===== config.mk =====
export PLATFORM = asap7
export DESIGN_NAME = serial_adder
export DESIGN_NICKNAME = d
export VERILOG_FILES = /design/src/rtl/serial_adder_pkg.sv /design/src/rtl/fa_1.sv /design/src/rtl/serial_adder.sv
export SDC_FILE = /design/constraint.sdc
export NUM_CORES = 1
export LEC_CHECK = 0
export ABC_CLOCK_PERIOD_IN_PS = 620
export BUFFER_PORTS_ARGS = -buffer_cell BUFx2_ASAP7_75t_R
export CORE_ASPECT_RATIO = 0.75
export CORE_MARGIN = 1.2
export CORE_UTILIZATION = 25
export CORNER = WC
export DETAILED_ROUTE_END_ITERATION = 10
export SLEW_MARGIN = 20
export SYNTH_ARGS = -nofsm -noshare
export SYNTH_HDL_FRONTEND = slang
export SYNTH_SLANG_ARGS = --single-unit

===== constraint.sdc =====
# times in ps, capacitances in fF
create_clock -name clk -period 620 [get_ports clk]
set_input_delay 124 -clock clk [delete_from_list [all_inputs] [get_ports clk]]
set_output_delay 124 -clock clk [all_outputs]
set_load 1 [all_outputs]

===== src/rtl/serial_adder_pkg.sv =====
// Shared types and constants for the bit-serial adder.
package serial_adder_pkg;

    typedef enum logic [1:0] {
        IDLE = 2'd0,
        RUN  = 2'd1,
        DONE = 2'd2
    } sa_state_t;

    localparam int SA_DEFAULT_N = 8;

endpackage : serial_adder_pkg


===== src/rtl/fa_1.sv =====
// 1-bit full adder: s = x ^ y ^ rin, r = carry out.
module fa_1 (
    input  logic x,
    input  logic y,
    input  logic rin,
    output logic s,
    output logic r
);

    assign s = x ^ y ^ rin;
    assign r = (x & y) | (x & rin) | (y & rin);

endmodule : fa_1


===== src/rtl/serial_adder.sv =====
// Bit-serial N-bit adder: one fa_1 fed LSB first, carry held in a flop.
// Optional signed-overflow output enabled by SERIAL_ADDER_OVF_EN.
module serial_adder
    import serial_adder_pkg::*;
#(
    parameter int N = SA_DEFAULT_N
) (
    input  logic         clk,
    input  logic         rst_n,
    input  logic         start,
    input  logic [N-1:0] a,
    input  logic [N-1:0] b,
    input  logic         cin,
    output logic         busy,
    output logic         done,
    output logic [N-1:0] sum,
    output logic         cout
`ifdef SERIAL_ADDER_OVF_EN
    ,
    output logic         ovf
`endif
);

    localparam int CNT_W = (N > 1) ? $clog2(N) : 1;
    localparam logic [CNT_W-1:0] LAST_BIT = CNT_W'(N - 1);

    sa_state_t        state_q, state_d;
    logic [N-1:0]     ra_q, ra_d;
    logic [N-1:0]     rb_q, rb_d;
    logic [N-1:0]     sum_q, sum_d;
    logic [CNT_W-1:0] cnt_q, cnt_d;
    logic             c_q, c_d;
    logic             cout_q, cout_d;
    logic             fa_s, fa_r;
`ifdef SERIAL_ADDER_OVF_EN
    logic             ovf_q, ovf_d;
`endif

    fa_1 u_fa (
        .x   (ra_q[0]),
        .y   (rb_q[0]),
        .rin (c_q),
        .s   (fa_s),
        .r   (fa_r)
    );

    always_comb begin
        // NOTE: every signal gets a default first so no path leaves it unassigned (no latch).
        state_d = state_q;
        ra_d    = ra_q;
        rb_d    = rb_q;
        sum_d   = sum_q;
        cnt_d   = cnt_q;
        c_d     = c_q;
        cout_d  = cout_q;
`ifdef SERIAL_ADDER_OVF_EN
        ovf_d   = ovf_q;
`endif
        unique case (state_q)
            IDLE: begin
                if (start) begin
                    state_d = RUN;
                    ra_d    = a;
                    rb_d    = b;
                    c_d     = cin;
                    cnt_d   = '0;
                    sum_d   = '0;
                    cout_d  = 1'b0;
`ifdef SERIAL_ADDER_OVF_EN
                    ovf_d   = 1'b0;
`endif
                end
            end
            RUN: begin
                sum_d = {fa_s, sum_q[N-1:1]};
                c_d   = fa_r;
                ra_d  = ra_q >> 1;
                rb_d  = rb_q >> 1;
                if (cnt_q == LAST_BIT) begin
                    // Counter parks on the last bit instead of wrapping.
                    state_d = DONE;
                    cout_d  = fa_r;
`ifdef SERIAL_ADDER_OVF_EN
                    ovf_d   = c_q ^ fa_r;
`endif
                end else begin
                    cnt_d = cnt_q + CNT_W'(1);
                end
            end
            DONE:    state_d = IDLE;
            default: state_d = IDLE;
        endcase
    end

    always_ff @(posedge clk) begin
        // NOTE: sequential state uses non-blocking assignments only.
        if (!rst_n) begin
            state_q <= IDLE;
            ra_q    <= '0;
            rb_q    <= '0;
            sum_q   <= '0;
            cnt_q   <= '0;
            c_q     <= 1'b0;
            cout_q  <= 1'b0;
`ifdef SERIAL_ADDER_OVF_EN
            ovf_q   <= 1'b0;
`endif
        end else begin
            state_q <= state_d;
            ra_q    <= ra_d;
            rb_q    <= rb_d;
            sum_q   <= sum_d;
            cnt_q   <= cnt_d;
            c_q     <= c_d;
            cout_q  <= cout_d;
`ifdef SERIAL_ADDER_OVF_EN
            ovf_q   <= ovf_d;
`endif
        end
    end

    // Status outputs decode the state register only; no input reaches an output.
    assign busy = (state_q != IDLE);
    assign done = (state_q == DONE);
    assign sum  = sum_q;
    assign cout = cout_q;
`ifdef SERIAL_ADDER_OVF_EN
    assign ovf  = ovf_q;
`endif

endmodule : serial_adder

===== asap7_excerpts/config.mk =====
# Excerpt of asap7/config.mk
# A value set with ?= is a default, which the design's own settings replace.
export DONT_USE_CELLS          = *x1p*_ASAP7* *xp*_ASAP7*
export DONT_USE_CELLS          += SDF* ICG*
export MIN_ROUTING_LAYER       ?= M2
export MIN_CLK_ROUTING_LAYER   ?= M4
export MAX_ROUTING_LAYER       ?= M7

===== asap7_excerpts/tech.lef =====
# Excerpt of asap7/lef/asap7_tech_1x_201209.lef
LAYER M2
  TYPE ROUTING ;
  DIRECTION HORIZONTAL ;
  WIDTH 0.018 ;
  PITCH 0.045 0.036 ;
END M2
LAYER M3
  TYPE ROUTING ;
  DIRECTION VERTICAL ;
  PITCH 0.036 ;
  WIDTH 0.018 ;
END M3
LAYER M4
  TYPE ROUTING ;
  DIRECTION HORIZONTAL ;
  PITCH 0.048 ;
  WIDTH 0.024 ;
END M4
LAYER M5
  TYPE ROUTING ;
  DIRECTION VERTICAL ;
  PITCH 0.048 ;
  WIDTH 0.024 ;
END M5
LAYER M6
  TYPE ROUTING ;
  DIRECTION HORIZONTAL ;
  PITCH 0.064 ;
  WIDTH 0.032 ;
END M6
LAYER M7
  TYPE ROUTING ;
  DIRECTION VERTICAL ;
  PITCH 0.064 ;
  WIDTH 0.032 ;
  TYPE ROUTING ;
  DIRECTION VERTICAL ;
END M7
# Excerpt of asap7/lef/asap7sc7p5t_28_R_1x_220121a.lef
SITE asap7sc7p5t
  CLASS CORE ;
  SIZE 0.054 BY 0.270 ;
END asap7sc7p5t

===== asap7_excerpts/setRC.tcl =====
# Excerpt of asap7/setRC.tcl
# kohm/um and fF/um, for estimates until the routed wires are extracted.
set_layer_rc -layer M2 -resistance 4.62311E-02 -capacitance 1.84542E-01
set_layer_rc -layer M3 -resistance 3.63251E-02 -capacitance 1.53955E-01
set_layer_rc -layer M4 -resistance 2.03083E-02 -capacitance 1.89434E-01
set_layer_rc -layer M5 -resistance 1.93005E-02 -capacitance 1.71593E-01
set_layer_rc -layer M6 -resistance 1.18619E-02 -capacitance 1.76146E-01
set_layer_rc -layer M7 -resistance 1.25311E-02 -capacitance 1.47030E-01
set_wire_rc -signal -resistance 3.23151E-02 -capacitance 1.73323E-01
set_wire_rc -clock -resistance 5.13971E-02 -capacitance 1.44549E-01

===== asap7_excerpts/cells.lib =====
/* Parts of the Liberty data used for synthesis and timing (excerpt, values as in the source). It
   holds, for a selection of cell families, the type with the most total area after synthesis. It
   also covers part of the worst setup path after layout. Delay tables are given for some arcs of
   that path, cut to the rows and columns near its slews and loads. Further tables are examples,
   with their first few index points only. Units and nominal conditions, the same in each file, are
   given once. Other cells, attributes and tables are omitted. */
/* asap7/lib/NLDM/asap7sc7p5t_AO_RVT_SS_nldm_211120.lib.gz */
library (asap7sc7p5t_AO_RVT_SS_nldm_211120) {
  delay_model : table_lookup;
  capacitive_load_unit (1,ff);
  leakage_power_unit : "1pW";
  time_unit : "1ps";
  voltage_unit : "1V";
  nom_temperature : 100;
  nom_voltage : 0.63;
  operating_conditions (PVT_0P63V_100C) {
    process : 1;
    temperature : 100;
    voltage : 0.63;
  }
  cell (AO21x1_ASAP7_75t_R) {
    area : 0.08748;
    leakage_power () {
      value : 1595.57;
    }
    pin (Y) {
      direction : output;
      function : "(A1 * A2) + (B)";
    }
    pin (A1) {
      direction : input;
      capacitance : 0.514506;
      rise_capacitance : 0.514506;
      fall_capacitance : 0.50706;
    }
    pin (A2) {
      direction : input;
      capacitance : 0.528252;
      rise_capacitance : 0.528014;
      fall_capacitance : 0.528252;
    }
    pin (B) {
      direction : input;
      capacitance : 0.529141;
      rise_capacitance : 0.525341;
      fall_capacitance : 0.529141;
    }
  }
}
/* asap7/lib/NLDM/asap7sc7p5t_INVBUF_RVT_SS_nldm_220122.lib.gz */
library (asap7sc7p5t_INVBUF_RVT_SS_nldm_211120) {
  lu_table_template (delay_template_7x7_x1) {
    variable_1 : input_net_transition;
    variable_2 : total_output_net_capacitance;
  }
  power_lut_template (power_template_7x7_x1) {
    variable_1 : input_transition_time;
    variable_2 : total_output_net_capacitance;
  }
  cell (BUFx2_ASAP7_75t_R) {
    area : 0.0729;
    pin (Y) {
      direction : output;
      function : "A";
      timing () {
        related_pin : "A";
        timing_sense : positive_unate;
        timing_type : combinational;
        cell_fall (delay_template_7x7_x1) {
          index_1 ("10, 20");
          index_2 ("1.44, 2.88, 5.76");
          values ( \
            "29.3422, 33.9744, 41.8852", \
            "32.9584, 37.607, 45.5072" \
          );
        }
      }
    }
    pin (A) {
      direction : input;
      capacitance : 0.5065;
      rise_capacitance : 0.5065;
      fall_capacitance : 0.506375;
    }
  }
  cell (BUFx6f_ASAP7_75t_R) {
    area : 0.1458;
    leakage_power () {
      value : 5657.71;
    }
    pin (Y) {
      direction : output;
      function : "A";
      internal_power () {
        related_pin : "A";
        rise_power (power_template_7x7_x1) {
          index_1 ("5, 10, 20");
          index_2 ("2.88, 5.76");
          values ( \
            "0.393407, 0.41015", \
            "0.3888, 0.405204", \
            "0.377528, 0.391107" \
          );
        }
      }
    }
    pin (A) {
      direction : input;
      capacitance : 1.11924;
      rise_capacitance : 1.11924;
      fall_capacitance : 1.11802;
    }
  }
  cell (INVx1_ASAP7_75t_R) {
    area : 0.04374;
    pin (Y) {
      direction : output;
      function : "!A";
      timing () {
        related_pin : "A";
        timing_sense : negative_unate;
        timing_type : combinational;
        cell_fall (delay_template_7x7_x1) {
          index_1 ("80, 160");
          index_2 ("2.88, 5.76, 11.52");
          values ( \
            "44.0278, 61.344, 89.3587", \
            "60.0924, 84.6722, 119.795" \
          );
        }
      }
    }
    pin (A) {
      direction : input;
      capacitance : 0.578766;
      rise_capacitance : 0.578766;
      fall_capacitance : 0.578112;
    }
  }
}
/* asap7/lib/NLDM/asap7sc7p5t_OA_RVT_SS_nldm_211120.lib.gz */
library (asap7sc7p5t_OA_RVT_SS_nldm_211120) {
  cell (OA211x2_ASAP7_75t_R) {
    area : 0.11664;
    leakage_power () {
      value : 2244.72;
    }
    pin (Y) {
      direction : output;
      function : "(A1 * B * C) + (A2 * B * C)";
    }
    pin (A1) {
      direction : input;
      capacitance : 0.452518;
      rise_capacitance : 0.450054;
      fall_capacitance : 0.452518;
    }
    pin (A2) {
      direction : input;
      capacitance : 0.481403;
      rise_capacitance : 0.481403;
      fall_capacitance : 0.480953;
    }
    pin (B) {
      direction : input;
      capacitance : 0.364942;
      rise_capacitance : 0.364942;
      fall_capacitance : 0.359935;
    }
    pin (C) {
      direction : input;
      capacitance : 0.375156;
      rise_capacitance : 0.375156;
      fall_capacitance : 0.368269;
    }
  }
}
/* asap7/lib/NLDM/asap7sc7p5t_SEQ_RVT_SS_nldm_220123.lib */
library (asap7sc7p5t_SEQ_RVT_SS_nldm_220123) {
  lu_table_template (delay_template_7x7) {
    variable_1 : input_net_transition;
    variable_2 : total_output_net_capacitance;
  }
  power_lut_template (passive_power_template_7x1) {
    variable_1 : input_transition_time;
  }
  cell (DFFHQNx1_ASAP7_75t_R) {
    area : 0.2916;
    leakage_power () {
      value : 3148.24;
    }
    pin (QN) {
      direction : output;
      function : "IQN";
      timing () {
        related_pin : "CLK";
        timing_sense : non_unate;
        timing_type : rising_edge;
        cell_rise (delay_template_7x7) {
          index_1 ("10, 20, 40");
          index_2 ("2.88, 5.76, 11.52");
          values ( \
            "90.8545, 111.962, 149.964", \
            "94.5251, 115.641, 153.635", \
            "101.323, 122.435, 160.434" \
          );
        }
      }
    }
    pin (CLK) {
      direction : input;
      capacitance : 0.446638;
      rise_capacitance : 0.446567;
      fall_capacitance : 0.446638;
      internal_power () {
        when : "(!D * !QN)";
        fall_power (passive_power_template_7x1) {
          index_1 ("5, 10, 20");
          values ( \
            "0.451302, 0.449199, 0.445102" \
          );
        }
      }
    }
    pin (D) {
      direction : input;
      capacitance : 0.524726;
      rise_capacitance : 0.524726;
      fall_capacitance : 0.518657;
    }
    ff (IQN,IQNN) {
      clocked_on : "CLK";
      next_state : "!D";
    }
  }
}
/* asap7/lib/NLDM/asap7sc7p5t_SIMPLE_RVT_SS_nldm_211120.lib.gz */
library (asap7sc7p5t_SIMPLE_RVT_SS_nldm_211120) {
  lu_table_template (delay_template_7x7_x1) {
    variable_1 : input_net_transition;
    variable_2 : total_output_net_capacitance;
  }
  cell (AND2x2_ASAP7_75t_R) {
    area : 0.08748;
    pin (Y) {
      direction : output;
      function : "(A * B)";
      timing () {
        related_pin : "A";
        timing_sense : positive_unate;
        timing_type : combinational;
        cell_fall (delay_template_7x7_x1) {
          index_1 ("40, 80, 160");
          index_2 ("1.44, 2.88");
          values ( \
            "42.3114, 47.0452", \
            "54.4402, 59.4088", \
            "70.7507, 76.2048" \
          );
        }
      }
    }
    pin (A) {
      direction : input;
      capacitance : 0.447496;
      rise_capacitance : 0.447496;
      fall_capacitance : 0.437154;
    }
    pin (B) {
      direction : input;
      capacitance : 0.490388;
      rise_capacitance : 0.489888;
      fall_capacitance : 0.490388;
    }
  }
}

Word-level counts from Yosys, hierarchy flattened
Index checks and enable logic that the tools add are counted.

Input bits: 20. Flip-flop bits (word level): 31. Word-level logic and storage cells: 45.

Multiplexer cells: 17. Add/sub/neg operators: 1. Reduce and logical (&&, ||, !) cells: 7. Bitwise operators: 7. Equal/unequal tests: 6.

Operator list (number): 8-bit case mux with 2 select lines (3); 8-bit 2-to-1 mux (3); 3-bit 2-to-1 mux (2); 2-bit != test (second input constant) (3); 3-bit case mux with 2 select lines (1); 3-bit AND reduction (2); 2-bit 2-to-1 mux (2); 1-bit case mux with 2 select lines (2); 2-bit case mux with 2 select lines (1); 2-bit AND reduction (2); 2-bit nonzero test (2); 3-bit by 1-bit adder with 3-bit output (second input constant) (1); 1-bit bitwise AND (3); 3-bit == test (second input constant) (1); 1-bit 2-to-1 mux (3); 2-bit by 1-bit == test with 1-bit output (second input constant) (1); 2-bit == test (second input constant) (1); 2-bit zero test (1); 1-bit OR (2); 1-bit XOR (2).

Logic depth before layout (Yosys ltp)
Word-level depth: 5. Depth in mapped cells: 6. Depth with buffers taken out: 4.

Hierarchy
A second synthesis with hierarchy kept.

Cells, all modules: 192. Area total of the unflattened synthesis: 23.124 um^2.

Modules (own cells, without submodules): serial_adder (cells each 189, area an instance 22.774 um^2, sequential area each 9.040 um^2, instances 1); fa_1 (cells each 3, area an instance 0.350 um^2, sequential area each 0.000 um^2, instances 1).

Worst setup path before layout
OpenSTA, ideal clock, no wires.

Path kind: input-to-reg. Start point: in start. End point: reg ra_q[0]. Data required time: 593.2 ps. Path buffers: 2. Cell stages on the path: 6. Arrival: 309.7 ps. Setup time: 26.8 ps. Slack: 283.5 ps. Cell sequence: INVx1 AO21x2 BUFx6f NAND2x1 OA211x2 BUFx6f.

Longest elaborated chain between the ends: 2.

RTL lines: start: declaration (line serial_adder.sv:10) `input logic start,`; 2-bit != test (no source line); 2-bit AND reduction (no source line); end signal: assignment (line serial_adder.sv:110) `ra_q <= ra_d;`; end: declaration (line serial_adder.sv:28) `logic [N-1:0] ra_q, ra_d;`.

No other way between the ends. A chain may end at the register's enable or synchronous reset.

Worst setup path after layout
Start point: reg state_q[1]. End point: out done.

Longest elaborated chain between the ends: 1.

RTL lines: start: declaration (line serial_adder.sv:27) `sa_state_t state_q, state_d;`; start signal: assignment (line serial_adder.sv:109) `state_q <= state_d;`; 2-bit == test (line serial_adder.sv:124) `assign done = (state_q == DONE);`; end: declaration (line serial_adder.sv:15) `output logic done,`.

No other way between the ends.

Use of the excerpt's cells after synthesis
Cells by type: DFFHQNx1 (number 31, total area 9.040 um^2); BUFx6f (number 16, total area 2.333 um^2); OA211x2 (number 17, total area 1.983 um^2); AO21x1 (number 18, total area 1.575 um^2); INVx1 (number 27, total area 1.181 um^2); BUFx2 (number 7, total area 0.510 um^2); AND2x2 (number 3, total area 0.262 um^2); types not in the excerpt (18) (number 70, total area 7.159 um^2); all cells (number 189, total area 24.042 um^2).

Worst setup path after layout, arc by arc
Extracted parasitics: loads include the wires, and delays are computed at the effective capacitance, not at the whole load.

Path kind: reg-to-output. Clock arrival at the launching flip-flop: 77.1 ps.

Arcs: DFFHQNx1 (arc CLK->QN, transitions rise->rise, input wire delay 0.0 ps, input slew 30.3 ps, load capacitance 8.38 fF, cell delay 135.8 ps); INVx1 (arc A->Y, transitions rise->fall, input wire delay 1.5 ps, input slew 138.1 ps, load capacitance 3.68 fF, cell delay 61.8 ps); AND2x2 (arc A->Y, transitions fall->fall, input wire delay 0.2 ps, input slew 71.1 ps, load capacitance 0.98 fF, cell delay 50.1 ps); BUFx2 (arc A->Y, transitions fall->fall, input wire delay 0.1 ps, input slew 17.3 ps, load capacitance 1.15 fF, cell delay 31.0 ps).

Arrival: 357.9 ps. Data required time: 496.0 ps. Slack: 138.1 ps.

==> summary.md <==
| Metric | Value |
|---|---|
| Status | complete, no violations |
| Top-area cell type share of the netlist area | 37.6% |
| Slew Viols, Final | 0 |
| CP Class | register to output port |
| Mean post-synth cell area | 0.127 um^2 |
| Cts bufs inserted | 5 |
| Final Cycle Share | 77.7% |
| Setup violations, final | 0 |
| Port buffer count | 30 |
| M3 wire length | 149 um |
| DIE AREA | 149 um^2 |
| RSZ-0062 raised after global routing | false |
| Total gr overflow | 0 |
| Worst Skew | 4.86 ps |
| Arrival @ worst endpoint | 358 ps |
| Worst Setup End Kind | output port |
| DRC marker count from the first detailed-route iteration | 24 |
| Setup crit start kind | register |
| GPL Wtd Cong | 0.515 |
| Reg2reg setup slack | 158 ps |
| Clock Sink Count | 31 |
| Vias in the first global route | 1405 |
| Post-Syn Nets | 209 |
| Dominant cell type by area after synthesis | DFFHQNx1 |
| Post-Route WL | 403 um |
| Async S/R FF share, synth | 0% |
| HP Class | register to register |
| Post-route DRC | 0 |
| Final HPWL DP | 296 um |
| CTS Buffer Depth | 2 |
| Initial Util | 26.4% |
| Cells after Synth | 189 |
| Levels on crit path | 3 |
| Min cycle time layout | 482 ps |
| Number of nets in the layout | 219 |
| Hold-fix buffers, CTS | 0 |
| Most frequent cells in the layout | 31 x DFFHQNx1, 31 x BUFx2, 27 x INVx1, 18 x NAND2x1, 18 x AO21x1 |
| Cells on worst reg2reg path | 4 |
| Largest net degree at the start of global routing | 33 |
| Die Width | 13.7 um |
| Routed length per instance | 1.55 um |
| # rows | 30 |
| Resize count post-CTS | 0 |
| Clock latency on the worst-skew pair | 79 ps |
| CTS H-tree lvls | 2 |
| Pleak | 287 nW |
| DR vias/cell | 5.85 |
| Setup TNS | 0 ps |
| Post-DRT Antenna Nets | 0 |
| Post-synthesis sequential area ratio | 37.6% |
| DRT Pass-1 Iters | 3 |
| Routed vias | 1522 |
| FILL cells | 420 |
| Area post-placement | 24.7 um^2 |
| CTS tree | built |
| CP max stage delay | 136 ps |
| VDD IR max | 1170 uV |
| CP max FO | 13 |
| PwrDens | 4090 mW/mm^2 |
| Area grow syn2layout | 6.67% |
| Ant. Diodes | 0 |
| Top post-synthesis cells by area | DFFHQNx1 38%, BUFx6f 9.7%, OA211x2 8.2%, AO21x1 6.5%, NAND2x1 6.5% |
| Root buffer cell | BUFx4 |
| CP max-delay cell | DFFHQNx1 |
| R2R Path Start | state_q[1]$_SDFFE_PN0P_ |
| Crit path launch | state_q[1]$_SDFFE_PN0P_ |
| Relative slew margins | 34.0% |
| Synth warnings | 1 |
| Die Y | 10.9 um |
| DRT M2 WL | 192 um |
| Required time of the critical path | 496 ps |
| #FFs+latches synth | 31 |
| Ports | 31 |
| Least-Margin Pin Slew | 211 ps |
| Post-synth cell types | 25 |
| Postcts setup bufs | 0 |
| First-pass GRT wire length | 653 um |
| Netlist Area Pre-Place | 24.0 um^2 |
| Worst-path clk slew | 31 ps |
| Core ar. | 91.0 um^2 |
| Tot GR Track Use | 3.40% |
| Fmax | 2080 MHz |
| Top Family by Delay on Critical Path | flip-flops |
| Finished Cell Area | 25.6 um^2 |
| Commonest register cell after synthesis | DFFHQNx1 |
| Layout cell share with drive strength beyond 1 | 34.0% |
| WP buf/inv | 2 |
| M4 WL post-DR | 37 um |
| Max_cap viols | 0 |
| Cells along the critical path | INVx1 > AND2x2 > BUFx2 |
| CP endpoint | done |
| Final Hold Vio Count | 0 |
| RR Endpoint | sum[3]$_SDFFE_PN0P_ |
==> layer usage <==
| metal | global-route usage (%) | share of wire [%] | vias to the layer above |
|---|---|---|---|
| M1 | - | - | 634 |
| M6 | 0 | 0 | 0 |
| M4 | 1.59 | 9.2 | 21 |
| M5 | 1.74 | 5.7 | 0 |
| M7 | 0 | 0 | - |
| M3 | 4.99 | 37 | 84 |
| M2 | 8.56 | 48 | 783 |
==> metrics by stage <==
step | utilization (%) | total power [W] | setup WS (ps) | hold slack (ps) | instances
2_1_floorplan | - | 0.0000729 | 283 | 75.5 | 189
3_3_place_gp | 27.2 | 0.0000707 | 173 | 80.0 | 252
3_5_place_dp | 27.2 | 0.0000707 | 166 | 79.7 | 252
4_1_cts | 28.2 | 0.000106 | 135 | 80.0 | 260
5_1_grt | 28.2 | 0.000108 | 121 | 82.9 | 260
6_report | 28.2 | 0.000105 | 138 | 79.8 | 260
==> power by group <==
| group | total [W] | internal (W) | switching, W |
|---|---|---|---|
| Combinational | 0.0000163 | 0.00000898 | 0.00000716 |
| Clock | 0.0000361 | 0.0000194 | 0.0000166 |
| Sequential | 0.0000526 | 0.0000499 | 0.00000267 |
| Total | 0.000105 | 0.0000783 | 0.0000264 |
==> cells by family after synthesis <==
family                    count (synthesis)  synth area share [%]
AOI/OAI and AO/OA                        51                  23.5
buffers and inverters                    56                  19.0
xor gates and xnor gates                  3                  2.00
DFF                                      31                  37.6
and+or+nand+nor                          48                  17.9
==> cell type report <==
cell class	instances	area [um^2]	area share (%)
Clock inverter	1	0.0729	0.284
Timing Repair Buffer	31	2.26	8.81
Multi-Input combinational cell	102	10.4	40.7
Sequential cell	31	9.04	35.2
Inverter	28	1.25	4.89
Tap cell	60	1.75	6.82
Clock buffer	7	0.831	3.24
==> synth_stat cells, types with 2 or more instances <==
cell type / number
DFFHQNx1: 31
INVx1: 27
AO21x1: 18
NAND2x1: 18
AND3x1: 17
OA211x2: 17
BUFx6f: 16
OAI22x1: 8
BUFx2: 7
BUFx3: 4
AND2x2: 3
OAI21x1: 3
OR3x1: 3
XNOR2x2: 3
AND4x1: 2
AOI21x1: 2
OR2x2: 2
==> state kept, by name (all words and copies together) (netlist names) <==
name / cells
ra_q: 8
state_q: 2
cout: 1
rb_q: 8
cnt_q: 3
c_q: 1
sum: 8
==> how the worst min path moves through the flow <==
stage	startpoint	end	cells after the start
3_5_place_dp	sum[0]$_SDFFE_PN0P_	sum[0]$_SDFFE_PN0P_	1
6_report	sum[0]$_SDFFE_PN0P_	sum[0]$_SDFFE_PN0P_	1
4_1_cts	sum[0]$_SDFFE_PN0P_	sum[0]$_SDFFE_PN0P_	1
2_1_floorplan	sum[0]$_SDFFE_PN0P_	sum[0]$_SDFFE_PN0P_	1
3_3_place_gp	sum[0]$_SDFFE_PN0P_	sum[0]$_SDFFE_PN0P_	1
5_1_grt	sum[0]$_SDFFE_PN0P_	sum[0]$_SDFFE_PN0P_	1
Power figures use the tool's default switching activity.
